[config.mk]
export PLATFORM = ihp-sg13g2
export DESIGN_NAME = execute_unit_flat
export DESIGN_NICKNAME = d
export VERILOG_FILES = /design/src/rtl/execute_pkg.sv /design/src/rtl/execute_unit_if.sv /design/src/rtl/execute_divider.sv /design/src/rtl/execute_unit.sv /design/src/flat_wrapper.sv
export SDC_FILE = /design/constraint.sdc
export NUM_CORES = 1
export LEC_CHECK = 0
export ABC_AREA = 1
export BUFFER_PORTS_ARGS = -buffer_cell sg13g2_buf_2
export CAP_MARGIN = 5
export CORE_UTILIZATION = 50
export DETAILED_ROUTE_END_ITERATION = 6
export PLACE_DENSITY = 0.72
export SLEW_MARGIN = 40
export SYNTH_ARGS = -nofsm -noshare
export SYNTH_HDL_FRONTEND = slang
export SYNTH_HIERARCHICAL = 1
export SYNTH_SLANG_ARGS = --single-unit
[constraint.sdc]
create_clock -name Clk -period 3.2 [get_ports Clk]
set_input_delay 0.16 -clock Clk [delete_from_list [all_inputs] [get_ports Clk]]
set_output_delay 0.16 -clock Clk [all_outputs]
set_load 0.005 [all_outputs]
[src/rtl/execute_pkg.sv]
// Shared constants and types for the MIPS execute stage: opcodes, ALUOp
// encodings, sequencer states and operand helpers.
package execute_pkg;

    typedef enum logic [5:0] {
        OP_RTYPE = 6'b000000,
        OP_BEQ   = 6'b000100,
        OP_BNE   = 6'b000101,
        OP_ADDI  = 6'b001000
    } opcode_e;

    typedef enum logic [1:0] {
        ALU_BUBBLE = 2'b00,
        ALU_ADD    = 2'b01,
        ALU_DIV    = 2'b10,
        ALU_BRANCH = 2'b11
    } alu_op_e;

    typedef enum logic {
        ST_IDLE    = 1'b0,
        ST_DIV_RUN = 1'b1
    } state_e;

    // Two's-complement magnitude; 0x80000000 maps onto itself, which the
    // unsigned datapath then treats as 2^31.
    function automatic logic [31:0] mag32(input logic [31:0] v);
        return v[31] ? (32'd0 - v) : v;
    endfunction

endpackage

[src/rtl/execute_unit_if.sv]
// ID/EX-facing bundle of the execute stage: decoded controls and operands in,
// write-back result, branch redirect and stall out.
interface execute_unit_if;
    logic        Flush;
    logic [5:0]  OpCode_in;
    logic [1:0]  ALUOp;
    logic        RegDst;
    logic        ALUSrc;
    logic [31:0] PC_Plus_4_in;
    logic [31:0] ReadData1_in;
    logic [31:0] ReadData2_in;
    logic [31:0] SignExtend_in;
    logic [4:0]  Rt_in;
    logic [31:0] Result;
    logic [4:0]  WriteReg;
    logic        RegWrite;
    logic        Valid;
    logic        BranchTaken;
    logic [31:0] BranchTarget;
    logic        DivByZero;
    logic        Stall;

    modport master (
        output Flush, OpCode_in, ALUOp, RegDst, ALUSrc, PC_Plus_4_in,
               ReadData1_in, ReadData2_in, SignExtend_in, Rt_in,
        input  Result, WriteReg, RegWrite, Valid, BranchTaken, BranchTarget,
               DivByZero, Stall
    );

    modport slave (
        input  Flush, OpCode_in, ALUOp, RegDst, ALUSrc, PC_Plus_4_in,
               ReadData1_in, ReadData2_in, SignExtend_in, Rt_in,
        output Result, WriteReg, RegWrite, Valid, BranchTaken, BranchTarget,
               DivByZero, Stall
    );
endinterface

[src/rtl/execute_divider.sv]
// Iterative restoring divider, one quotient bit per cycle.
// EXECUTE_UNIT_SIGNED_DIV_EN selects truncating signed division, else unsigned.
module execute_divider
    import execute_pkg::*;
#(
    parameter int DIV_CYCLES = 32
) (
    input  logic        Clk,
    input  logic        Reset_n,
    input  logic        start,
    input  logic        run,
    input  logic [31:0] dividend,
    input  logic [31:0] divisor,
    output logic        last,
    output logic [31:0] quotient
);
    localparam int CNT_W = $clog2(DIV_CYCLES);

    logic [31:0]      rem_r;
    logic [31:0]      quo_r;
    logic [31:0]      dvs_r;
    logic [CNT_W-1:0] cnt_r;
    logic             neg_r;
    logic [32:0]      shifted_s;
    logic [32:0]      trial_s;
    logic [31:0]      rem_next_s;
    logic [31:0]      quo_next_s;
    logic [31:0]      dend_mag_s;
    logic [31:0]      dvs_mag_s;
    logic             neg_s;

`ifdef EXECUTE_UNIT_SIGNED_DIV_EN
    assign dend_mag_s = mag32(dividend);
    assign dvs_mag_s  = mag32(divisor);
    assign neg_s      = dividend[31] ^ divisor[31];
`else
    assign dend_mag_s = dividend;
    assign dvs_mag_s  = divisor;
    assign neg_s      = 1'b0;
`endif

    // One shift-subtract step; a borrow out of bit 32 means the trial failed
    always_comb begin
        shifted_s = {rem_r, quo_r[31]};
        trial_s   = shifted_s - {1'b0, dvs_r};
        if (trial_s[32]) begin
            rem_next_s = shifted_s[31:0];
            quo_next_s = {quo_r[30:0], 1'b0};
        end else begin
            rem_next_s = trial_s[31:0];
            quo_next_s = {quo_r[30:0], 1'b1};
        end
    end

    // The final quotient is taken from the step executing at count zero
    assign last     = (cnt_r == '0);
    assign quotient = neg_r ? (32'd0 - quo_next_s) : quo_next_s;

    // Operand latch on accept, then iterate while the sequencer is running
    always_ff @(posedge Clk or negedge Reset_n) begin
        if (!Reset_n) begin
            rem_r <= 32'd0;
            quo_r <= 32'd0;
            dvs_r <= 32'd0;
            cnt_r <= '0;
            neg_r <= 1'b0;
        end else if (start) begin
            rem_r <= 32'd0;
            quo_r <= dend_mag_s;
            dvs_r <= dvs_mag_s;
            neg_r <= neg_s;
            cnt_r <= CNT_W'(DIV_CYCLES - 1);
        end else if (run) begin
            rem_r <= rem_next_s;
            quo_r <= quo_next_s;
            if (cnt_r != '0) begin
                cnt_r <= cnt_r - CNT_W'(1);
            end
        end
    end

endmodule

[src/rtl/execute_unit.sv]
// MIPS execute stage: addi ALU, beq/bne resolution and a stalling iterative
// divider. EXECUTE_UNIT_SIGNED_DIV_EN enables signed division.
module execute_unit
    import execute_pkg::*;
#(
    parameter int DIV_CYCLES = 32
) (
    input  logic          Clk,
    input  logic          Reset_n,
    execute_unit_if.slave eu
);
    state_e      state_r, state_n;
    logic [31:0] result_r, result_n;
    logic [4:0]  write_reg_r, write_reg_n;
    logic [31:0] target_r, target_n;
    logic [4:0]  div_dest_r, div_dest_n;
    logic        reg_write_r, reg_write_n;
    logic        valid_r, valid_n;
    logic        taken_r, taken_n;
    logic        div_zero_r, div_zero_n;
    logic        div_start_s;
    logic        div_run_s;
    logic        div_last_s;
    logic [31:0] div_quot_s;
    logic [4:0]  dest_s;
    logic [31:0] opb_s;
    logic        equal_s;
    logic        div_ok_s;

    assign dest_s    = eu.RegDst ? eu.SignExtend_in[15:11] : eu.Rt_in;
    assign opb_s     = eu.ALUSrc ? eu.SignExtend_in : eu.ReadData2_in;
    assign equal_s   = (eu.ReadData1_in == eu.ReadData2_in);
    assign div_ok_s  = (eu.ReadData2_in != 32'd0);
    assign div_run_s = (state_r == ST_DIV_RUN);

    execute_divider #(.DIV_CYCLES(DIV_CYCLES)) u_div (
        .Clk      (Clk),
        .Reset_n  (Reset_n),
        .start    (div_start_s),
        .run      (div_run_s),
        .dividend (eu.ReadData1_in),
        .divisor  (eu.ReadData2_in),
        .last     (div_last_s),
        .quotient (div_quot_s)
    );

    // Sequencer next state and next output values; Flush overrides everything
    always_comb begin
        state_n     = state_r;
        result_n    = result_r;
        write_reg_n = write_reg_r;
        target_n    = target_r;
        div_dest_n  = div_dest_r;
        reg_write_n = 1'b0;
        valid_n     = 1'b0;
        taken_n     = 1'b0;
        div_zero_n  = 1'b0;
        div_start_s = 1'b0;
        if (eu.Flush) begin
            state_n = ST_IDLE;
        end else begin
            case (state_r)
                ST_IDLE: begin
                    case (eu.ALUOp)
                        ALU_ADD: begin
                            result_n    = eu.ReadData1_in + opb_s;
                            write_reg_n = dest_s;
                            reg_write_n = 1'b1;
                            valid_n     = 1'b1;
                        end
                        ALU_BRANCH: begin
                            target_n = eu.PC_Plus_4_in + (eu.SignExtend_in << 2'd2);
                            valid_n  = 1'b1;
                            if (eu.OpCode_in == OP_BEQ) begin
                                taken_n = equal_s;
                            end else if (eu.OpCode_in == OP_BNE) begin
                                taken_n = !equal_s;
                            end else begin
                                taken_n = 1'b0;
                            end
                        end
                        ALU_DIV: begin
                            if (div_ok_s) begin
                                div_start_s = 1'b1;
                                div_dest_n  = dest_s;
                                state_n     = ST_DIV_RUN;
                            end else begin
                                result_n    = 32'hFFFF_FFFF;
                                write_reg_n = dest_s;
                                div_zero_n  = 1'b1;
                                reg_write_n = 1'b1;
                                valid_n     = 1'b1;
                            end
                        end
                        default: begin
                            state_n = ST_IDLE;
                        end
                    endcase
                end
                ST_DIV_RUN: begin
                    if (div_last_s) begin
                        result_n    = div_quot_s;
                        write_reg_n = div_dest_r;
                        reg_write_n = 1'b1;
                        valid_n     = 1'b1;
                        state_n     = ST_IDLE;
                    end else begin
                        state_n = ST_DIV_RUN;
                    end
                end
                default: begin
                    state_n = ST_IDLE;
                end
            endcase
        end
    end

    // State and EX/MEM-facing output registers
    always_ff @(posedge Clk or negedge Reset_n) begin
        if (!Reset_n) begin
            state_r     <= ST_IDLE;
            result_r    <= 32'd0;
            write_reg_r <= 5'd0;
            target_r    <= 32'd0;
            div_dest_r  <= 5'd0;
            reg_write_r <= 1'b0;
            valid_r     <= 1'b0;
            taken_r     <= 1'b0;
            div_zero_r  <= 1'b0;
        end else begin
            state_r     <= state_n;
            result_r    <= result_n;
            write_reg_r <= write_reg_n;
            target_r    <= target_n;
            div_dest_r  <= div_dest_n;
            reg_write_r <= reg_write_n;
            valid_r     <= valid_n;
            taken_r     <= taken_n;
            div_zero_r  <= div_zero_n;
        end
    end

    assign eu.Result       = result_r;
    assign eu.WriteReg     = write_reg_r;
    assign eu.RegWrite     = reg_write_r;
    assign eu.Valid        = valid_r;
    assign eu.BranchTaken  = taken_r;
    assign eu.BranchTarget = target_r;
    assign eu.DivByZero    = div_zero_r;
    // Upstream holds through the last iteration cycle minus one
    assign eu.Stall = !eu.Flush &&
                      (((state_r == ST_IDLE) && (eu.ALUOp == ALU_DIV) && div_ok_s) ||
                       ((state_r == ST_DIV_RUN) && !div_last_s));

endmodule

[src/flat_wrapper.sv]
// flat-port wrapper written by rule: the top's interface ports become plain ports
module execute_unit_flat import execute_pkg::*;
#(
    parameter int DIV_CYCLES = 32
)
  (Clk, Reset_n, eu_Flush, eu_OpCode_in, eu_ALUOp, eu_RegDst, eu_ALUSrc, eu_PC_Plus_4_in, eu_ReadData1_in, eu_ReadData2_in, eu_SignExtend_in, eu_Rt_in, eu_Result, eu_WriteReg, eu_RegWrite, eu_Valid, eu_BranchTaken, eu_BranchTarget, eu_DivByZero, eu_Stall);
  execute_unit_if eu_i ();
  input  logic Clk;
  input  logic Reset_n;
  input wire logic [$bits(eu_i.Flush)-1:0] eu_Flush;
  input wire logic [$bits(eu_i.OpCode_in)-1:0] eu_OpCode_in;
  input wire logic [$bits(eu_i.ALUOp)-1:0] eu_ALUOp;
  input wire logic [$bits(eu_i.RegDst)-1:0] eu_RegDst;
  input wire logic [$bits(eu_i.ALUSrc)-1:0] eu_ALUSrc;
  input wire logic [$bits(eu_i.PC_Plus_4_in)-1:0] eu_PC_Plus_4_in;
  input wire logic [$bits(eu_i.ReadData1_in)-1:0] eu_ReadData1_in;
  input wire logic [$bits(eu_i.ReadData2_in)-1:0] eu_ReadData2_in;
  input wire logic [$bits(eu_i.SignExtend_in)-1:0] eu_SignExtend_in;
  input wire logic [$bits(eu_i.Rt_in)-1:0] eu_Rt_in;
  output wire logic [$bits(eu_i.Result)-1:0] eu_Result;
  output wire logic [$bits(eu_i.WriteReg)-1:0] eu_WriteReg;
  output wire logic [$bits(eu_i.RegWrite)-1:0] eu_RegWrite;
  output wire logic [$bits(eu_i.Valid)-1:0] eu_Valid;
  output wire logic [$bits(eu_i.BranchTaken)-1:0] eu_BranchTaken;
  output wire logic [$bits(eu_i.BranchTarget)-1:0] eu_BranchTarget;
  output wire logic [$bits(eu_i.DivByZero)-1:0] eu_DivByZero;
  output wire logic [$bits(eu_i.Stall)-1:0] eu_Stall;
  assign eu_i.Flush = eu_Flush;
  assign eu_i.OpCode_in = eu_OpCode_in;
  assign eu_i.ALUOp = eu_ALUOp;
  assign eu_i.RegDst = eu_RegDst;
  assign eu_i.ALUSrc = eu_ALUSrc;
  assign eu_i.PC_Plus_4_in = eu_PC_Plus_4_in;
  assign eu_i.ReadData1_in = eu_ReadData1_in;
  assign eu_i.ReadData2_in = eu_ReadData2_in;
  assign eu_i.SignExtend_in = eu_SignExtend_in;
  assign eu_i.Rt_in = eu_Rt_in;
  assign eu_Result = eu_i.Result;
  assign eu_WriteReg = eu_i.WriteReg;
  assign eu_RegWrite = eu_i.RegWrite;
  assign eu_Valid = eu_i.Valid;
  assign eu_BranchTaken = eu_i.BranchTaken;
  assign eu_BranchTarget = eu_i.BranchTarget;
  assign eu_DivByZero = eu_i.DivByZero;
  assign eu_Stall = eu_i.Stall;
  execute_unit #(.DIV_CYCLES(DIV_CYCLES)) u_core (.Clk(Clk), .Reset_n(Reset_n), .eu(eu_i));
endmodule
==> impl_results.html, run 1 <==
<table>
<tr><th>Metric</th><th>Value</th></tr>
<tr><th colspan="2">Timing</th></tr>
<tr><td>Worst hold-check slack</td><td>0.01181 ns</td></tr>
<tr><td>Final setup violating endpoints</td><td>4</td></tr>
<tr><td>Final Skew</td><td>0.005482 ns</td></tr>
<tr><td>Final number of max-transition violations</td><td>0</td></tr>
<tr><td>Final worst-path cycle share</td><td>100.4%</td></tr>
<tr><td>Max_slew headroom</td><td>79.41%</td></tr>
<tr><td>Pins over their fanout limit</td><td>1</td></tr>
<tr><td>Final-report hold violation count</td><td>0</td></tr>
<tr><td>Final Critical Period</td><td>3.212 ns</td></tr>
<tr><td>Slew at the pin with the worst max-slew slack</td><td>0.5162 ns</td></tr>
<tr><td>Max Freq</td><td>311.3 MHz</td></tr>
<tr><td>Unrepaired setup endpoints after global routing</td><td>yes</td></tr>
<tr><td>PnR worst setup slack</td><td>-0.01188 ns</td></tr>
<tr><th colspan="2">Finish</th></tr>
<tr><td>Non-filler instance count after layout</td><td>2,248</td></tr>
<tr><td>Syn-to-layout area delta</td><td>18.10%</td></tr>
<tr><td>Net count, final</td><td>2,384</td></tr>
<tr><td>Multi-input gate area</td><td>12,500 um^2</td></tr>
<tr><td>Ant. Diodes</td><td>0</td></tr>
<tr><td>Number of filler cells placed in the layout</td><td>2,613</td></tr>
<tr><td>Area occupied by registers</td><td>8825 um^2</td></tr>
<tr><td>Share of layout cells above drive strength 1</td><td>18.42%</td></tr>
<tr><td>Utilization after layout</td><td>59.87%</td></tr>
<tr><th colspan="2">Clock network</th></tr>
<tr><td>CTS max path bufs</td><td>3</td></tr>
<tr><td>Num CTS Buffers</td><td>49</td></tr>
<tr><td>Insertion delay of the later-clocked pin in the worst-skew pair</td><td>0.37 ns</td></tr>
<tr><td>Library cell used as clock root buffer</td><td>buf_8</td></tr>
<tr><td>TritonCTS clock tree</td><td>done</td></tr>
<tr><td># H-tree levels</td><td>5</td></tr>
<tr><td>Clock Sinks</td><td>180</td></tr>
<tr><td>Clock slew at reported path FFs</td><td>0.03 ns</td></tr>
<tr><th colspan="2">Setup path</th></tr>
<tr><td>Reg-to-Reg Start</td><td>u_core/u_div/rem_r[0]$_DFFE_PN0P_</td></tr>
<tr><td>Type of the worst setup path</td><td>reg -&gt; reg</td></tr>
<tr><td>Worst path arrival time</td><td>3.47 ns</td></tr>
<tr><td>Largest stage delay, worst path</td><td>0.20 ns</td></tr>
<tr><td>Element type at the critical path start</td><td>flip-flop</td></tr>
<tr><td>Worst-path fanout max</td><td>7</td></tr>
<tr><td>Crit path required time</td><td>3.46 ns</td></tr>
<tr><td>Cell with the biggest individual delay on the critical path</td><td>dfrbpq_2</td></tr>
<tr><td>R2R Setup Slk</td><td>-0.01 ns</td></tr>
<tr><td>Most frequent CP cell</td><td>nand2_2</td></tr>
<tr><td>Number of cells on the worst reg-to-reg path</td><td>38</td></tr>
<tr><td>Worst path top cell family by delay</td><td>simple AND/OR/NAND/NOR gates</td></tr>
<tr><td>R2R Path End</td><td>u_core/u_div/rem_r[19]$_DFFE_PN0P_</td></tr>
<tr><td>Worst Setup End Kind</td><td>flip-flop</td></tr>
<tr><td>Number of buffers and inverters on the critical path</td><td>3</td></tr>
<tr><th colspan="2">Routing</th></tr>
<tr><td>Post-detailed-route DRC marker count</td><td>0</td></tr>
<tr><td>Length of routed Metal4 wiring</td><td>3737 um</td></tr>
<tr><td>WL/cell</td><td>25.60 um</td></tr>
<tr><td>DR WL Metal3</td><td>25,250 um</td></tr>
<tr><td>Iteration-0 DRC Markers</td><td>835</td></tr>
<tr><td>Final antenna-violating net count</td><td>0</td></tr>
<tr><td>Ratio of routed vias to standard cells</td><td>5.905</td></tr>
<tr><td>Metal2 layer wirelength in the final routing</td><td>28,520 um</td></tr>
<tr><td>Routed via count</td><td>13.27k</td></tr>
<tr><td>Total Wirelength</td><td>57,550 um</td></tr>
<tr><td>First drt pass iteration count</td><td>5</td></tr>
<tr><th colspan="2">Global route</th></tr>
<tr><td>Via count of the first global-routing pass</td><td>12.71k</td></tr>
<tr><td>Maximum number of pins on one net before global-route repair</td><td>17</td></tr>
<tr><td>Leftover overflow at the end of global routing</td><td>0</td></tr>
<tr><td>Number of antenna violations at the first check in global routing</td><td>0</td></tr>
<tr><td>Overall global routing resource usage</td><td>11.47%</td></tr>
<tr><td>Global-route wire length before repair</td><td>85,990 um</td></tr>
<tr><th colspan="2">Pwr</th></tr>
<tr><td>Total power per unit cell area</td><td>323.6 nW/um^2</td></tr>
<tr><td>Fraction of power spent switching nets</td><td>27.57%</td></tr>
<tr><td>Cell leakage power</td><td>1347 nW</td></tr>
<tr><td>Relative contribution of the clock network to total power</td><td>24.8%</td></tr>
<tr><td>Flop pwr share</td><td>45.6%</td></tr>
<tr><td>Fraction of power consumed by combinational cells</td><td>29.6%</td></tr>
<tr><td>Maximum resistive drop on vdd</td><td>0.01896 V</td></tr>
<tr><td>Internal portion of total power</td><td>6.588 mW</td></tr>
<tr><td>Switching power</td><td>2.508 mW</td></tr>
<tr><th colspan="2">Status</th></tr>
<tr><td>Status</td><td>complete, but fails checks</td></tr>
<tr><td>Violated checks</td><td>max-fanout violations, negative setup slack</td></tr>
<tr><th colspan="2">Floorplan</th></tr>
<tr><td>Initial Util</td><td>50.70%</td></tr>
<tr><td>Number of cell rows</td><td>57</td></tr>
<tr><td>Horizontal extent of the die</td><td>253.2 um</td></tr>
<tr><td>Die area</td><td>64,110 um^2</td></tr>
<tr><td>Area of the placeable core</td><td>46,950 um^2</td></tr>
<tr><td>Vertical die dimension</td><td>253.2 um</td></tr>
<tr><td>Count of inserted tapcells</td><td>0</td></tr>
<tr><td>Number of top-level pins</td><td>220</td></tr>
<tr><th colspan="2">Worst hold path</th></tr>
<tr><td>Sink of the worst hold path</td><td>u_core/u_div/dvs_r[7]$_DFFE_PN0P_</td></tr>
<tr><td>Worst hold stages</td><td>3</td></tr>
<tr><td>Worst min path class</td><td>in -&gt; reg</td></tr>
<tr><td>HP Start</td><td>eu_ReadData2_in[7]</td></tr>
<tr><th colspan="2">Logic synthesis</th></tr>
<tr><td>Library cells used by synthesis</td><td>35</td></tr>
<tr><td>Average footprint of a synthesized cell</td><td>12.58 um^2</td></tr>
<tr><td>Leading cell types by total area after synthesis</td><td>dfrbpq_1 37%, nand2_1 14%, a21oi_1 5.9%, inv_1 5.0%, nand3_1 4.9%</td></tr>
<tr><td>Most area-hungry cell type in the Yosys netlist</td><td>dfrbpq_1</td></tr>
<tr><td>Number of synthesized register bits</td><td>180</td></tr>
<tr><td>Sequential cell area fraction in the yosys report</td><td>37.05%</td></tr>
<tr><td>Synth Instances</td><td>1,892</td></tr>
<tr><td>Share of the synthesized area in the top cell type</td><td>37.05%</td></tr>
<tr><td>Number of nets in the synthesized netlist</td><td>2,038</td></tr>
<tr><td>Mapped cell area</td><td>23,800 um^2</td></tr>
<tr><td>Number of warnings issued by yosys</td><td>5</td></tr>
<tr><th colspan="2">Place</th></tr>
<tr><td>Post-detailed-placement half-perimeter wirelength</td><td>46,730 um</td></tr>
<tr><td>Placed Cells</td><td>2,119</td></tr>
<tr><td>RD Place Congestion</td><td>0.5745</td></tr>
<tr><td>Worst setup timing slack at the placement stage</td><td>0.02973 ns</td></tr>
<tr><td>Number of input and output port buffers inserted</td><td>219</td></tr>
<tr><th colspan="2">Run</th></tr>
<tr><td>Number of maximum-capacitance violations</td><td>0</td></tr>
</table>
-- worst reg2reg max path, delay by kind of cell (launching register included) --
| kind | cells | stage delay, ns |
|---|---|---|
| and+or+nand+nor | 32 | 2.46 |
| AOI/OAI and AO/OA | 3 | 0.19 |
| buffers and inverters | 3 | 0.27 |
| DFF | 1 | 0.20 |
-- through the flow --
| step | total power [mW] | cell area (um^2) | TNS, ns |
|---|---|---|---|
| 2_1_floorplan | 5.980 | 23800 | 0 |
| 3_3_place_gp | 6.484 | 25400 | 0 |
| 3_5_place_dp | 6.543 | 25400 | 0 |
| 4_1_cts | 8.827 | 27560 | 0 |
| 5_1_grt | 9.530 | 28110 | -7.445 |
| 6_report | 9.098 | 28110 | -0.03485 |
-- power by group through the flow --
stage	clock [mW]	sequential (mW)	combinational, mW
after floorplan	0	4.06	1.92
after global placement	0	4.15	2.33
after detailed placement	0	4.16	2.38
after CTS	2.26	4.15	2.42
after global routing	2.37	4.20	2.96
final	2.25	4.15	2.69
-- Yosys cell counts (all sizes together) --
library cell / instances
dfrbpq: 180
a22oi: 30
nor4: 14
and3: 1
nor2: 137
nand2b: 106
nor3: 3
a21o: 3
and2: 4
nor2b: 9
and4: 1
buf: 112
a21oi: 158
xor2: 36
or2: 27
nand3: 128
inv: 224
o21ai: 121
nand3b: 2
xnor2: 59
mux2: 15
nand2: 516
nand4: 6
-- how the worst max path moves through the flow --
stage / cells after the start / start / endpoint
2_1_floorplan: 38 / u_core/u_div/rem_r[0]$_DFFE_PN0P_ / u_core/eu.Result[0]$_DFFE_PN0P_
3_3_place_gp: 39 / u_core/u_div/rem_r[0]$_DFFE_PN0P_ / u_core/u_div/rem_r[10]$_DFFE_PN0P_
3_5_place_dp: 39 / u_core/u_div/quo_r[31]$_DFFE_PN0P_ / u_core/u_div/rem_r[13]$_DFFE_PN0P_
4_1_cts: 39 / u_core/u_div/rem_r[0]$_DFFE_PN0P_ / u_core/u_div/rem_r[5]$_DFFE_PN0P_
5_1_grt: 40 / u_core/u_div/rem_r[0]$_DFFE_PN0P_ / u_core/u_div/rem_r[0]$_DFFE_PN0P_
6_report: 38 / u_core/u_div/rem_r[0]$_DFFE_PN0P_ / u_core/u_div/rem_r[19]$_DFFE_PN0P_
-- registers in the layout (all words and copies together) (netlist names) --
name,count
u_core/eu.BranchTarget,32
u_core/eu.Result,32
u_core/u_div/dvs_r,32
u_core/u_div/quo_r,32
u_core/u_div/rem_r,32
u_core/div_dest_r,5
u_core/eu.WriteReg,5
u_core/u_div/cnt_r,5
u_core/div_run_s,1
u_core/eu.BranchTaken,1
u_core/eu.DivByZero,1
u_core/eu.RegWrite,1
u_core/eu.Valid,1
-- what timing repair did --
item,CTS,global route
endpoints found under the hold margin,35,7
setup buffers,0,24
setup endpoints to repair,0,34
hold buffers,36,8
gates resized for setup,0,43
-- final cells by class --
cell class | instances | area share (%)
multi-input combinational | 1376 | 44.46
sequential | 180 | 31.39
timing repair buffer | 407 | 14.15
clock buffer | 49 | 5.350
inverter | 224 | 4.408
clock inverter | 12 | 0.2323
-- cell usage in the layout, fill, tap and decap left out, types with 5 or more instances in the layout --
| cell | count |
|---|---|
| a21oi_1 | 134 |
| a21oi_2 | 24 |
| a22oi_1 | 30 |
| buf_1 | 120 |
| buf_16 | 18 |
| buf_2 | 232 |
| buf_8 | 40 |
| dfrbpq_1 | 176 |
| dlygate4sd3_1 | 44 |
| inv_1 | 229 |
| inv_2 | 5 |
| mux2_1 | 13 |
| nand2_1 | 447 |
| nand2_2 | 69 |
| nand2b_1 | 103 |
| nand3_1 | 128 |
| nand4_1 | 6 |
| nor2_1 | 134 |
| nor2b_1 | 9 |
| nor4_1 | 14 |
| o21ai_1 | 121 |
| or2_1 | 17 |
| or2_2 | 10 |
| xnor2_1 | 59 |
| xor2_1 | 36 |
-- per-layer routing --
layer   GRT usage [%]  share of wire (%)  vias to the layer above
Metal5              0              0.061                        -
Metal1              -                  -                     6815
Metal3          18.20                 44                      455
Metal4         0.5670                6.5                        8
Metal2          28.22                 50                     5996
-- cell families after synthesis --
logic type                after synthesis  share of synthesized area [%]
and+or+nand+nor                       954                          32.80
buffers and inverters                 336                          10.95
AOI/OAI and AO/OA                     312                          12.25
DFF                                   180                          37.05
xor gates and xnor gates               95                          5.793
muxes                                  15                          1.159
Note: power is estimated with default switching activity, not from simulation.
==> run 2, diff against run 1 <==
--- a/config.mk
+++ b/config.mk
@@ -9,7 +9,9 @@
 export BUFFER_PORTS_ARGS = -buffer_cell sg13g2_buf_2
 export CAP_MARGIN = 5
-export CORE_UTILIZATION = 50
+export CELL_PAD_IN_SITES_DETAIL_PLACEMENT = 1
+export CELL_PAD_IN_SITES_GLOBAL_PLACEMENT = 1
+export CORE_UTILIZATION = 45
 export DETAILED_ROUTE_END_ITERATION = 6
-export PLACE_DENSITY = 0.72
+export PLACE_DENSITY_LB_ADDON = 0.1
 export SLEW_MARGIN = 40
 export SYNTH_ARGS = -nofsm -noshare
==> constraint.sdc (replaced) <==
create_clock -name Clk -period 3.2 [get_ports Clk]
set_input_delay 0.32 -clock Clk [delete_from_list [all_inputs] [get_ports Clk]]
set_output_delay 0.32 -clock Clk [all_outputs]
set_load 0.005 [all_outputs]
==> run 2 against run 1 <==
Compared with the run above: the run still ends with max-fanout violations, negative setup slack unresolved; final area fell by 0.52%; clock skew rose by 0.00060 ns; total power rose by 4.5%; maximum frequency fell by 7.6%; sequential power barely moved.
==> impl_results.html, run 2 (synthesized netlist as in run 1, its figures left out) <==
<table>
<tr><th>Metric</th><th>Value</th></tr>
<tr><th colspan="2">Floorplan</th></tr>
<tr><td>Number of cell rows</td><td>60 (was 57)</td></tr>
<tr><td>Vertical die dimension</td><td>265.0 um (was 253.2 um)</td></tr>
<tr><td>Number of top-level pins</td><td>220 (unchanged)</td></tr>
<tr><td>Die area</td><td>70,220 um^2 (was 64,110 um^2)</td></tr>
<tr><td>Area of the placeable core</td><td>52,040 um^2 (was 46,950 um^2)</td></tr>
<tr><td>Horizontal extent of the die</td><td>265.0 um (was 253.2 um)</td></tr>
<tr><td>Initial Util</td><td>45.74% (was 50.70%)</td></tr>
<tr><td>Count of inserted tapcells</td><td>0 (unchanged)</td></tr>
<tr><th colspan="2">Status</th></tr>
<tr><td>Status</td><td>complete, but fails checks (unchanged)</td></tr>
<tr><td>Violated checks</td><td>max-fanout violations, negative setup slack (unchanged)</td></tr>
<tr><th colspan="2">Global route</th></tr>
<tr><td>Global-route wire length before repair</td><td>100,300 um (was 85,990 um)</td></tr>
<tr><td>Leftover overflow at the end of global routing</td><td>0 (unchanged)</td></tr>
<tr><td>Via count of the first global-routing pass</td><td>13.93k (was 12.71k)</td></tr>
<tr><td>Number of antenna violations at the first check in global routing</td><td>0 (unchanged)</td></tr>
<tr><td>Maximum number of pins on one net before global-route repair</td><td>17 (unchanged)</td></tr>
<tr><td>Overall global routing resource usage</td><td>12.52% (was 11.47%)</td></tr>
<tr><th colspan="2">Finish</th></tr>
<tr><td>Net count, final</td><td>2,405 (was 2,384)</td></tr>
<tr><td>Syn-to-layout area delta</td><td>17.49% (was 18.10%)</td></tr>
<tr><td>Number of filler cells placed in the layout</td><td>3,865 (was 2,613)</td></tr>
<tr><td>Most common cell after layout, fill and taps aside</td><td>nand2_1 (unchanged)</td></tr>
<tr><td>Most frequent cells in the layout</td><td>441 x nand2_1, 229 x inv_1, 228 x buf_2, 183 x buf_1, 178 x dfrbpq_1 (was 447 x nand2_1, 232 x buf_2, 229 x inv_1, 176 x dfrbpq_1)</td></tr>
<tr><td>Final Instance Area</td><td>27,970 um^2 (was 28,110 um^2)</td></tr>
<tr><td>Share of layout cells above drive strength 1</td><td>18.38% (was 18.42%)</td></tr>
<tr><td>Utilization after layout</td><td>53.74% (was 59.87%)</td></tr>
<tr><td>Ant. Diodes</td><td>0 (unchanged)</td></tr>
<tr><th colspan="2">Setup path</th></tr>
<tr><td>Type of the worst setup path</td><td>reg -&gt; reg (unchanged)</td></tr>
<tr><td>Reg-to-Reg Start</td><td>u_core/u_div/quo_r[31]$_DFFE_PN0P_ (was u_core/u_div/rem_r[0]$_DFFE_PN0P_)</td></tr>
<tr><td>Worst path top cell family by delay</td><td>simple AND/OR/NAND/NOR gates (unchanged)</td></tr>
<tr><td>R2R Setup Slk</td><td>-0.28 ns (was -0.01 ns)</td></tr>
<tr><td>Element type at the critical path start</td><td>flip-flop (unchanged)</td></tr>
<tr><td>Number of cells on the critical path</td><td>42 (was 38)</td></tr>
<tr><td>Number of buffers and inverters on the critical path</td><td>16 (was 3)</td></tr>
<tr><td>Most frequent CP cell</td><td>buf_1 (was nand2_2)</td></tr>
<tr><td>Cell with the biggest individual delay on the critical path</td><td>dfrbpq_1 (was dfrbpq_2)</td></tr>
<tr><td>Worst Setup End Kind</td><td>flip-flop (unchanged)</td></tr>
<tr><td>Worst path arrival time</td><td>3.74 ns (was 3.47 ns)</td></tr>
<tr><td>R2R Path End</td><td>u_core/u_div/rem_r[20]$_DFFE_PN0P_ (was u_core/u_div/rem_r[19]$_DFFE_PN0P_)</td></tr>
<tr><td>Largest stage delay, worst path</td><td>0.19 ns (was 0.20 ns)</td></tr>
<tr><td>Worst-path fanout max</td><td>3 (was 7)</td></tr>
<tr><td>Number of cells on the worst reg-to-reg path</td><td>42 (was 38)</td></tr>
<tr><td>Crit path required time</td><td>3.46 ns (about the same)</td></tr>
<tr><td>CP startpoint</td><td>u_core/u_div/quo_r[31]$_DFFE_PN0P_ (was u_core/u_div/rem_r[0]$_DFFE_PN0P_)</td></tr>
<tr><th colspan="2">Clock network</th></tr>
<tr><td>TritonCTS clock tree</td><td>done (unchanged)</td></tr>
<tr><td>Num CTS Buffers</td><td>49 (unchanged)</td></tr>
<tr><td>Library cell used as clock root buffer</td><td>buf_8 (unchanged)</td></tr>
<tr><td>Clock slew at reported path FFs</td><td>0.03 ns (about the same)</td></tr>
<tr><td>Clock Sinks</td><td>180 (unchanged)</td></tr>
<tr><td># H-tree levels</td><td>5 (unchanged)</td></tr>
<tr><td>CTS max path bufs</td><td>3 (unchanged)</td></tr>
<tr><td>Insertion delay of the later-clocked pin in the worst-skew pair</td><td>0.38 ns (was 0.37 ns)</td></tr>
<tr><th colspan="2">Routing</th></tr>
<tr><td>Ratio of routed vias to standard cells</td><td>6.033 (was 5.905)</td></tr>
<tr><td>Post-detailed-route DRC marker count</td><td>0 (unchanged)</td></tr>
<tr><td>Iteration-0 DRC Markers</td><td>777 (was 835)</td></tr>
<tr><td>Final antenna-violating net count</td><td>0 (unchanged)</td></tr>
<tr><td>Total Wirelength</td><td>67,990 um (was 57,550 um)</td></tr>
<tr><td>WL/cell</td><td>29.97 um (was 25.60 um)</td></tr>
<tr><td>Routed via count</td><td>13.69k (was 13.27k)</td></tr>
<tr><td>First drt pass iteration count</td><td>4 (was 5)</td></tr>
<tr><th colspan="2">Pwr</th></tr>
<tr><td>Power, Total</td><td>9.510 mW (was 9.098 mW)</td></tr>
<tr><td>Total power per unit cell area</td><td>340.1 nW/um^2 (was 323.6 nW/um^2)</td></tr>
<tr><td>Fraction of power spent switching nets</td><td>28.94% (was 27.57%)</td></tr>
<tr><td>Internal portion of total power</td><td>6.757 mW (was 6.588 mW)</td></tr>
<tr><td>Cell leakage power</td><td>1422 nW (was 1347 nW)</td></tr>
<tr><td>Switching power</td><td>2.752 mW (was 2.508 mW)</td></tr>
<tr><td>Maximum resistive drop on vdd</td><td>0.007440 V (was 0.01896 V)</td></tr>
<tr><td>Fraction of power consumed by combinational cells</td><td>32.0% (was 29.6%)</td></tr>
<tr><td>Relative contribution of the clock network to total power</td><td>24.3% (was 24.8%)</td></tr>
<tr><td>Flop pwr share</td><td>43.7% (was 45.6%)</td></tr>
<tr><th colspan="2">Timing</th></tr>
<tr><td>Worst hold-check slack</td><td>0.09310 ns (was 0.01181 ns)</td></tr>
<tr><td>Final setup violating endpoints</td><td>24 (was 4)</td></tr>
<tr><td>Final worst-path cycle share</td><td>108.6% (was 100.4%)</td></tr>
<tr><td>Final Skew</td><td>0.006078 ns (was 0.005482 ns)</td></tr>
<tr><td>Max Freq</td><td>287.8 MHz (was 311.3 MHz)</td></tr>
<tr><td>Unrepaired setup endpoints after global routing</td><td>yes (unchanged)</td></tr>
<tr><td>Max_slew headroom</td><td>88.12% (was 79.41%)</td></tr>
<tr><td>Final Critical Period</td><td>3.475 ns (was 3.212 ns)</td></tr>
<tr><td>Pins over their fanout limit</td><td>1 (unchanged)</td></tr>
<tr><td>PnR worst setup slack</td><td>-0.2751 ns (was -0.01188 ns)</td></tr>
<tr><td>Slew at the pin with the worst max-slew slack</td><td>0.2978 ns (was 0.5162 ns)</td></tr>
<tr><td>Final number of max-transition violations</td><td>0 (unchanged)</td></tr>
<tr><td>Final-report hold violation count</td><td>0 (unchanged)</td></tr>
<tr><th colspan="2">Place</th></tr>
<tr><td>Number of input and output port buffers inserted</td><td>219 (unchanged)</td></tr>
<tr><td>Placement Cell Area</td><td>25,630 um^2 (was 25,400 um^2)</td></tr>
<tr><td>Post-detailed-placement half-perimeter wirelength</td><td>54,140 um (was 46,730 um)</td></tr>
<tr><td>RD Place Congestion</td><td>0.5483 (was 0.5745)</td></tr>
<tr><th colspan="2">Worst hold path</th></tr>
<tr><td>Sink of the worst hold path</td><td>u_core/eu.DivByZero$_DFF_PN0_ (was u_core/u_div/dvs_r[7]$_DFFE_PN0P_)</td></tr>
<tr><td>Worst hold stages</td><td>2 (was 3)</td></tr>
<tr><td>Worst min path class</td><td>in -&gt; reg (unchanged)</td></tr>
<tr><td>HP Start</td><td>eu_Flush (was eu_ReadData2_in[7])</td></tr>
<tr><th colspan="2">Run</th></tr>
<tr><td>Number of maximum-capacitance violations</td><td>0 (unchanged)</td></tr>
</table>
-- run 2: changes by cell type in the layout (fill, tap and decap cells not counted), sizes merged --
| cell | delta |
|---|---|
| buf | +65 |
| dlygate4sd3 | -44 |
-- run 2: worst max path at each step --
| stage | endpoint | slack, ns |
|---|---|---|
| detailed placement | u_core/u_div/rem_r[27]$_DFFE_PN0P_ | -0.06 |
| finish | u_core/u_div/rem_r[20]$_DFFE_PN0P_ | -0.28 |
| global placement | u_core/eu.Result[0]$_DFFE_PN0P_ | 0.06 |
| floorplan | u_core/eu.Result[0]$_DFFE_PN0P_ | 0.44 |
| global route | u_core/u_div/rem_r[20]$_DFFE_PN0P_ | -0.52 |
| CTS | u_core/u_div/rem_r[31]$_DFFE_PN0P_ | 0.008 |
-- run 2: power groups by stage --
stage	clock [mW]	combinational, mW	sequential [mW]
2_1_floorplan	0	1.92	4.06
3_3_place_gp	0	2.47	4.16
3_5_place_dp	0	2.55	4.17
4_1_cts	2.33	2.66	4.15
5_1_grt	2.44	3.35	4.21
6_report	2.31	3.04	4.15
-- run 2: through the flow --
stage	worst slack, ns	cells	TNS (ns)
final	-0.2751	2269	-1.011
after global routing	-0.5177	2269	-11.58
after CTS	0.007519	2236	0
after detailed placement	-0.05947	2140	-0.4731
after global placement	0.06430	2138	0
after floorplan	0.4407	1892	0
-- run 2: per-layer routing --
layer   share of wire [%]  vias up  track usage [%]  wire [um]
Metal5                  0        -                0          0
Metal4                4.5        0           0.5037       3037
Metal3                 39      342            17.91      26530
Metal2                 57     6495            33.25      38420
Metal1                  -     6853                -          -
-- run 2: layout make-up --
type | count | area (um^2) | share of cell area [%]
Sequential cell | 180 | 8822 | 31.54
Inverter | 224 | 1246 | 4.457
Clock inverter | 12 | 65.32 | 0.2336
Multi-Input combinational cell | 1376 | 12500 | 44.72
Timing Repair Buffer | 428 | 3823 | 13.67
Clock buffer | 49 | 1504 | 5.379
-- run 2: timing repair --
action / in CTS / in global routing
setup buffers: 35 / 38
gates resized for setup: 1 / 45
hold buffers: 0 / 0
pin swaps: 2 / 11
endpoints found under the hold margin: 0 / 0
setup endpoints to repair: 32 / 35
==> run 3, diff against run 2 <==
Settings changed: SYNTH_HIERARCHICAL 1 to unset.
==> run 3 against run 2 <==
Compared with the run above: the flow still finishes with violations (max-fanout violations, negative setup slack); total power is 9.8% lower; register-to-register slack gained 0.16 ns; worst setup slack better by 0.16 ns; critical path depth decreased by 2; first-iteration DRC count fell by 13%; die area is 1.3% lower; non-clock buffer count down 42; routed wire length fell by 6.6%.
==> impl_results.html, run 3 <==
<table>
<tr><th>Metric</th><th>Value</th></tr>
<tr><th colspan="2">Status</th></tr>
<tr><td>Status</td><td>complete, but fails checks (unchanged)</td></tr>
<tr><td>Violated checks</td><td>max-fanout violations, negative setup slack (unchanged)</td></tr>
<tr><th colspan="2">Logic synthesis</th></tr>
<tr><td>Number of warnings issued by yosys</td><td>1 (was 5)</td></tr>
<tr><td>Synth Instances</td><td>1,856 (was 1,892)</td></tr>
<tr><td>Dominant register cell in the synthesized netlist</td><td>dfrbpq_1 (unchanged)</td></tr>
<tr><td>Share of the synthesized area in the top cell type</td><td>37.60% (was 37.05%)</td></tr>
<tr><td>Number of synthesized register bits</td><td>180 (unchanged)</td></tr>
<tr><td>Count leader, synth</td><td>nand2_1 (unchanged)</td></tr>
<tr><td>Most instantiated cells after synthesis</td><td>373 x nand2_1, 235 x inv_1, 180 x dfrbpq_1, 153 x nor2_1, 151 x o21ai_1 (was 450 x nand2_1, 217 x inv_1, 180 x dfrbpq_1, 154 x a21oi_1, 134 x nor2_1)</td></tr>
<tr><td>Most area-hungry cell type in the Yosys netlist</td><td>dfrbpq_1 (unchanged)</td></tr>
<tr><td>Mapped cell area</td><td>23,450 um^2 (was 23,800 um^2)</td></tr>
<tr><td>Average footprint of a synthesized cell</td><td>12.64 um^2 (was 12.58 um^2)</td></tr>
<tr><td>Library cells used by synthesis</td><td>36 (was 35)</td></tr>
<tr><td>Number of nets in the synthesized netlist</td><td>2,002 (was 2,038)</td></tr>
<tr><td>Sequential cell area fraction in the yosys report</td><td>37.60% (was 37.05%)</td></tr>
<tr><td>Leading cell types by total area after synthesis</td><td>dfrbpq_1 38%, nand2_1 12%, o21ai_1 5.8%, inv_1 5.5%, a21oi_1 4.8% (was dfrbpq_1 37%, nand2_1 14%, a21oi_1 5.9%, inv_1 5.0%, nand3_1 4.9%)</td></tr>
<tr><th colspan="2">Worst hold path</th></tr>
<tr><td>Sink of the worst hold path</td><td>u_core.div_run_s$_DFF_PN0_ (was u_core/eu.DivByZero$_DFF_PN0_)</td></tr>
<tr><td>Worst min path class</td><td>in -&gt; reg (unchanged)</td></tr>
<tr><td>Worst hold stages</td><td>2 (unchanged)</td></tr>
<tr><td>HP Start</td><td>eu_Flush (unchanged)</td></tr>
<tr><th colspan="2">Clock network</th></tr>
<tr><td>CTS max path bufs</td><td>3 (unchanged)</td></tr>
<tr><td>TritonCTS clock tree</td><td>done (unchanged)</td></tr>
<tr><td>Library cell used as clock root buffer</td><td>buf_8 (unchanged)</td></tr>
<tr><td>Insertion delay of the later-clocked pin in the worst-skew pair</td><td>0.38 ns (about the same)</td></tr>
<tr><td>Clock slew at reported path FFs</td><td>0.03 ns (about the same)</td></tr>
<tr><td># H-tree levels</td><td>5 (unchanged)</td></tr>
<tr><td>Clock Sinks</td><td>180 (unchanged)</td></tr>
<tr><td>Num CTS Buffers</td><td>49 (unchanged)</td></tr>
<tr><th colspan="2">Floorplan</th></tr>
<tr><td>Number of top-level pins</td><td>220 (unchanged)</td></tr>
<tr><td>Die area</td><td>69,330 um^2 (was 70,220 um^2)</td></tr>
<tr><td>Vertical die dimension</td><td>263.3 um (was 265.0 um)</td></tr>
<tr><td>Area of the placeable core</td><td>51,710 um^2 (was 52,040 um^2)</td></tr>
<tr><td>Initial Util</td><td>45.36% (was 45.74%)</td></tr>
<tr><td>Number of cell rows</td><td>60 (unchanged)</td></tr>
<tr><td>Count of inserted tapcells</td><td>0 (unchanged)</td></tr>
<tr><td>Horizontal extent of the die</td><td>263.3 um (was 265.0 um)</td></tr>
<tr><th colspan="2">Run</th></tr>
<tr><td>Number of maximum-capacitance violations</td><td>0 (unchanged)</td></tr>
<tr><th colspan="2">Timing</th></tr>
<tr><td>Final Critical Period</td><td>3.315 ns (was 3.475 ns)</td></tr>
<tr><td>Final number of max-transition violations</td><td>0 (unchanged)</td></tr>
<tr><td>Pins over their fanout limit</td><td>1 (unchanged)</td></tr>
<tr><td>Max_slew headroom</td><td>80.28% (was 88.12%)</td></tr>
<tr><td>Max Freq</td><td>301.6 MHz (was 287.8 MHz)</td></tr>
<tr><td>Final setup violating endpoints</td><td>1 (was 24)</td></tr>
<tr><td>Final worst-path cycle share</td><td>103.6% (was 108.6%)</td></tr>
<tr><td>Final Skew</td><td>0.007976 ns (was 0.006078 ns)</td></tr>
<tr><td>Unrepaired setup endpoints after global routing</td><td>yes (unchanged)</td></tr>
<tr><td>Worst hold-check slack</td><td>0.09340 ns (was 0.09310 ns)</td></tr>
<tr><td>Final-layout setup total negative slack</td><td>-0.1155 ns (was -1.011 ns)</td></tr>
<tr><td>PnR worst setup slack</td><td>-0.1155 ns (was -0.2751 ns)</td></tr>
<tr><td>Slew at the pin with the worst max-slew slack</td><td>0.4943 ns (was 0.2978 ns)</td></tr>
<tr><td>Final-report hold violation count</td><td>0 (unchanged)</td></tr>
<tr><th colspan="2">Global route</th></tr>
<tr><td>Via count of the first global-routing pass</td><td>13.30k (was 13.93k)</td></tr>
<tr><td>Global-route wire length before repair</td><td>93,780 um (was 100,300 um)</td></tr>
<tr><td>Leftover overflow at the end of global routing</td><td>0 (unchanged)</td></tr>
<tr><td>Number of antenna violations at the first check in global routing</td><td>0 (unchanged)</td></tr>
<tr><td>Overall global routing resource usage</td><td>11.69% (was 12.52%)</td></tr>
<tr><td>Maximum number of pins on one net before global-route repair</td><td>17 (unchanged)</td></tr>
<tr><th colspan="2">Finish</th></tr>
<tr><td>Most common cell after layout, fill and taps aside</td><td>nand2_1 (unchanged)</td></tr>
<tr><td>Utilization after layout</td><td>52.46% (was 53.74%)</td></tr>
<tr><td>Share of layout cells above drive strength 1</td><td>19.32% (was 18.38%)</td></tr>
<tr><td>Net count, final</td><td>2,325 (was 2,405)</td></tr>
<tr><td>Multi-input gate area</td><td>12,040 um^2 (was 12,500 um^2)</td></tr>
<tr><td>Syn-to-layout area delta</td><td>15.66% (was 17.49%)</td></tr>
<tr><td>Number of filler cells placed in the layout</td><td>3,859 (was 3,865)</td></tr>
<tr><td>Ant. Diodes</td><td>0 (unchanged)</td></tr>
<tr><td>Area occupied by registers</td><td>8827 um^2 (was 8822 um^2)</td></tr>
<tr><td>Most frequent cells in the layout</td><td>371 x nand2_1, 247 x inv_1, 228 x buf_2, 175 x dfrbpq_1, 153 x nor2_1 (was 441 x nand2_1, 229 x inv_1, 228 x buf_2, 183 x buf_1, 178 x dfrbpq_1)</td></tr>
<tr><th colspan="2">Setup path</th></tr>
<tr><td>Element type at the critical path start</td><td>flip-flop (unchanged)</td></tr>
<tr><td>Cell with the biggest individual delay on the critical path</td><td>dfrbpq_2 (was dfrbpq_1)</td></tr>
<tr><td>Number of buffers and inverters on the critical path</td><td>24 (was 16)</td></tr>
<tr><td>Reg-to-Reg Start</td><td>u_core.u_div.quo_r[31]$_DFFE_PN0P_ (was u_core/u_div/quo_r[31]$_DFFE_PN0P_)</td></tr>
<tr><td>Worst Setup End Kind</td><td>flip-flop (unchanged)</td></tr>
<tr><td>Largest stage delay, worst path</td><td>0.19 ns (about the same)</td></tr>
<tr><td>Worst-path fanout max</td><td>3 (unchanged)</td></tr>
<tr><td>Number of cells on the worst reg-to-reg path</td><td>40 (was 42)</td></tr>
<tr><td>Most frequent CP cell</td><td>buf_1 (unchanged)</td></tr>
<tr><td>R2R Setup Slk</td><td>-0.12 ns (was -0.28 ns)</td></tr>
<tr><td>Crit path required time</td><td>3.45 ns (was 3.46 ns)</td></tr>
<tr><td>R2R Path End</td><td>u_core.u_div.rem_r[12]$_DFFE_PN0P_ (was u_core/u_div/rem_r[20]$_DFFE_PN0P_)</td></tr>
<tr><td>Type of the worst setup path</td><td>reg -&gt; reg (unchanged)</td></tr>
<tr><td>Worst path arrival time</td><td>3.56 ns (was 3.74 ns)</td></tr>
<tr><td>Worst path top cell family by delay</td><td>buffers and inverters (was simple AND/OR/NAND/NOR gates)</td></tr>
<tr><th colspan="2">Pwr</th></tr>
<tr><td>Total power per unit cell area</td><td>316.1 nW/um^2 (was 340.1 nW/um^2)</td></tr>
<tr><td>Maximum resistive drop on vdd</td><td>0.01213 V (was 0.007440 V)</td></tr>
<tr><td>Cell leakage power</td><td>1450 nW (was 1422 nW)</td></tr>
<tr><td>Power, Total</td><td>8.576 mW (was 9.510 mW)</td></tr>
<tr><th colspan="2">Routing</th></tr>
<tr><td>Iteration-0 DRC Markers</td><td>677 (was 777)</td></tr>
<tr><td>First drt pass iteration count</td><td>4 (unchanged)</td></tr>
<tr><td>Post-detailed-route DRC marker count</td><td>0 (unchanged)</td></tr>
<tr><td>Ratio of routed vias to standard cells</td><td>5.869 (was 6.033)</td></tr>
<tr><td>WL/cell</td><td>29.01 um (was 29.97 um)</td></tr>
<tr><td>Final antenna-violating net count</td><td>0 (unchanged)</td></tr>
<tr><td>Routed via count</td><td>12.85k (was 13.69k)</td></tr>
<tr><td>Total Wirelength</td><td>63,510 um (was 67,990 um)</td></tr>
<tr><th colspan="2">Place</th></tr>
<tr><td>Number of input and output port buffers inserted</td><td>219 (unchanged)</td></tr>
<tr><td>RD Place Congestion</td><td>0.5551 (was 0.5483)</td></tr>
<tr><td>Post-detailed-placement half-perimeter wirelength</td><td>51,320 um (was 54,140 um)</td></tr>
</table>
run 3: power breakdown:
| part | switching (mW) | internal (mW) | total [mW] |
|---|---|---|---|
| clock network | 0.799 | 1.50 | 2.30 |
| registers | 0.271 | 3.78 | 4.05 |
| logic | 1.28 | 0.947 | 2.23 |
| total | 2.35 | 6.22 | 8.58 |
run 3: worst max path at each step:
stage	depth (start not counted)	to	startpoint
3_3_place_gp	33	u_core.eu.BranchTarget[31]$_DFFE_PN0P_	eu_SignExtend_in[0]
6_report	40	u_core.u_div.rem_r[12]$_DFFE_PN0P_	u_core.u_div.quo_r[31]$_DFFE_PN0P_
3_5_place_dp	34	u_core.eu.BranchTarget[31]$_DFFE_PN0P_	eu_SignExtend_in[0]
4_1_cts	36	u_core.u_div.rem_r[17]$_DFFE_PN0P_	u_core.u_div.rem_r[2]$_DFFE_PN0P_
5_1_grt	40	u_core.u_div.rem_r[12]$_DFFE_PN0P_	u_core.u_div.quo_r[31]$_DFFE_PN0P_
2_1_floorplan	39	u_core.eu.Result[30]$_DFFE_PN0P_	eu_ALUSrc
run 3: metrics by stage:
step                      setup WS [ns]  cell area, um^2  instances
final                           -0.1155            27130       2189
after global routing            -0.3560            27130       2189
after CTS                       0.03127            26650       2140
after detailed placement       -0.08577            25080       2079
after global placement          0.02745            25080       2079
after floorplan                  0.4796            23450       1856
run 3: routing by layer:
| layer | vias up | GRT usage (%) | wire, um |
|---|---|---|---|
| Metal1 | 6677 | - | - |
| Metal2 | 5943 | 28.43 | 33900 |
| Metal3 | 228 | 19.03 | 27910 |
| Metal4 | 0 | 0.1989 | 1701 |
| Metal5 | - | 0 | 0 |
run 3: repair_timing:
action,in CTS,in global routing
resized for setup,0,26
endpoints found under the hold margin,0,0
setup buffers,0,50
setup endpoints to repair,0,36
hold buffers,0,0
run 3: cell type report:
cell class,instances,share of cell area (%)
clock buffers,49,5.545
flip-flops and latches,180,32.54
inverters,244,5.077
repair buffers,386,12.20
clock inverters,12,0.2408
multi-input cells,1318,44.40
run 3: cells by family after synthesis:
kind of cell    share of synthesized area, %
flops                                  37.60
xor+xnor                               5.013
buf+inv                                11.12
compound gates                         13.62
simple gates                           31.29
mux                                    1.346
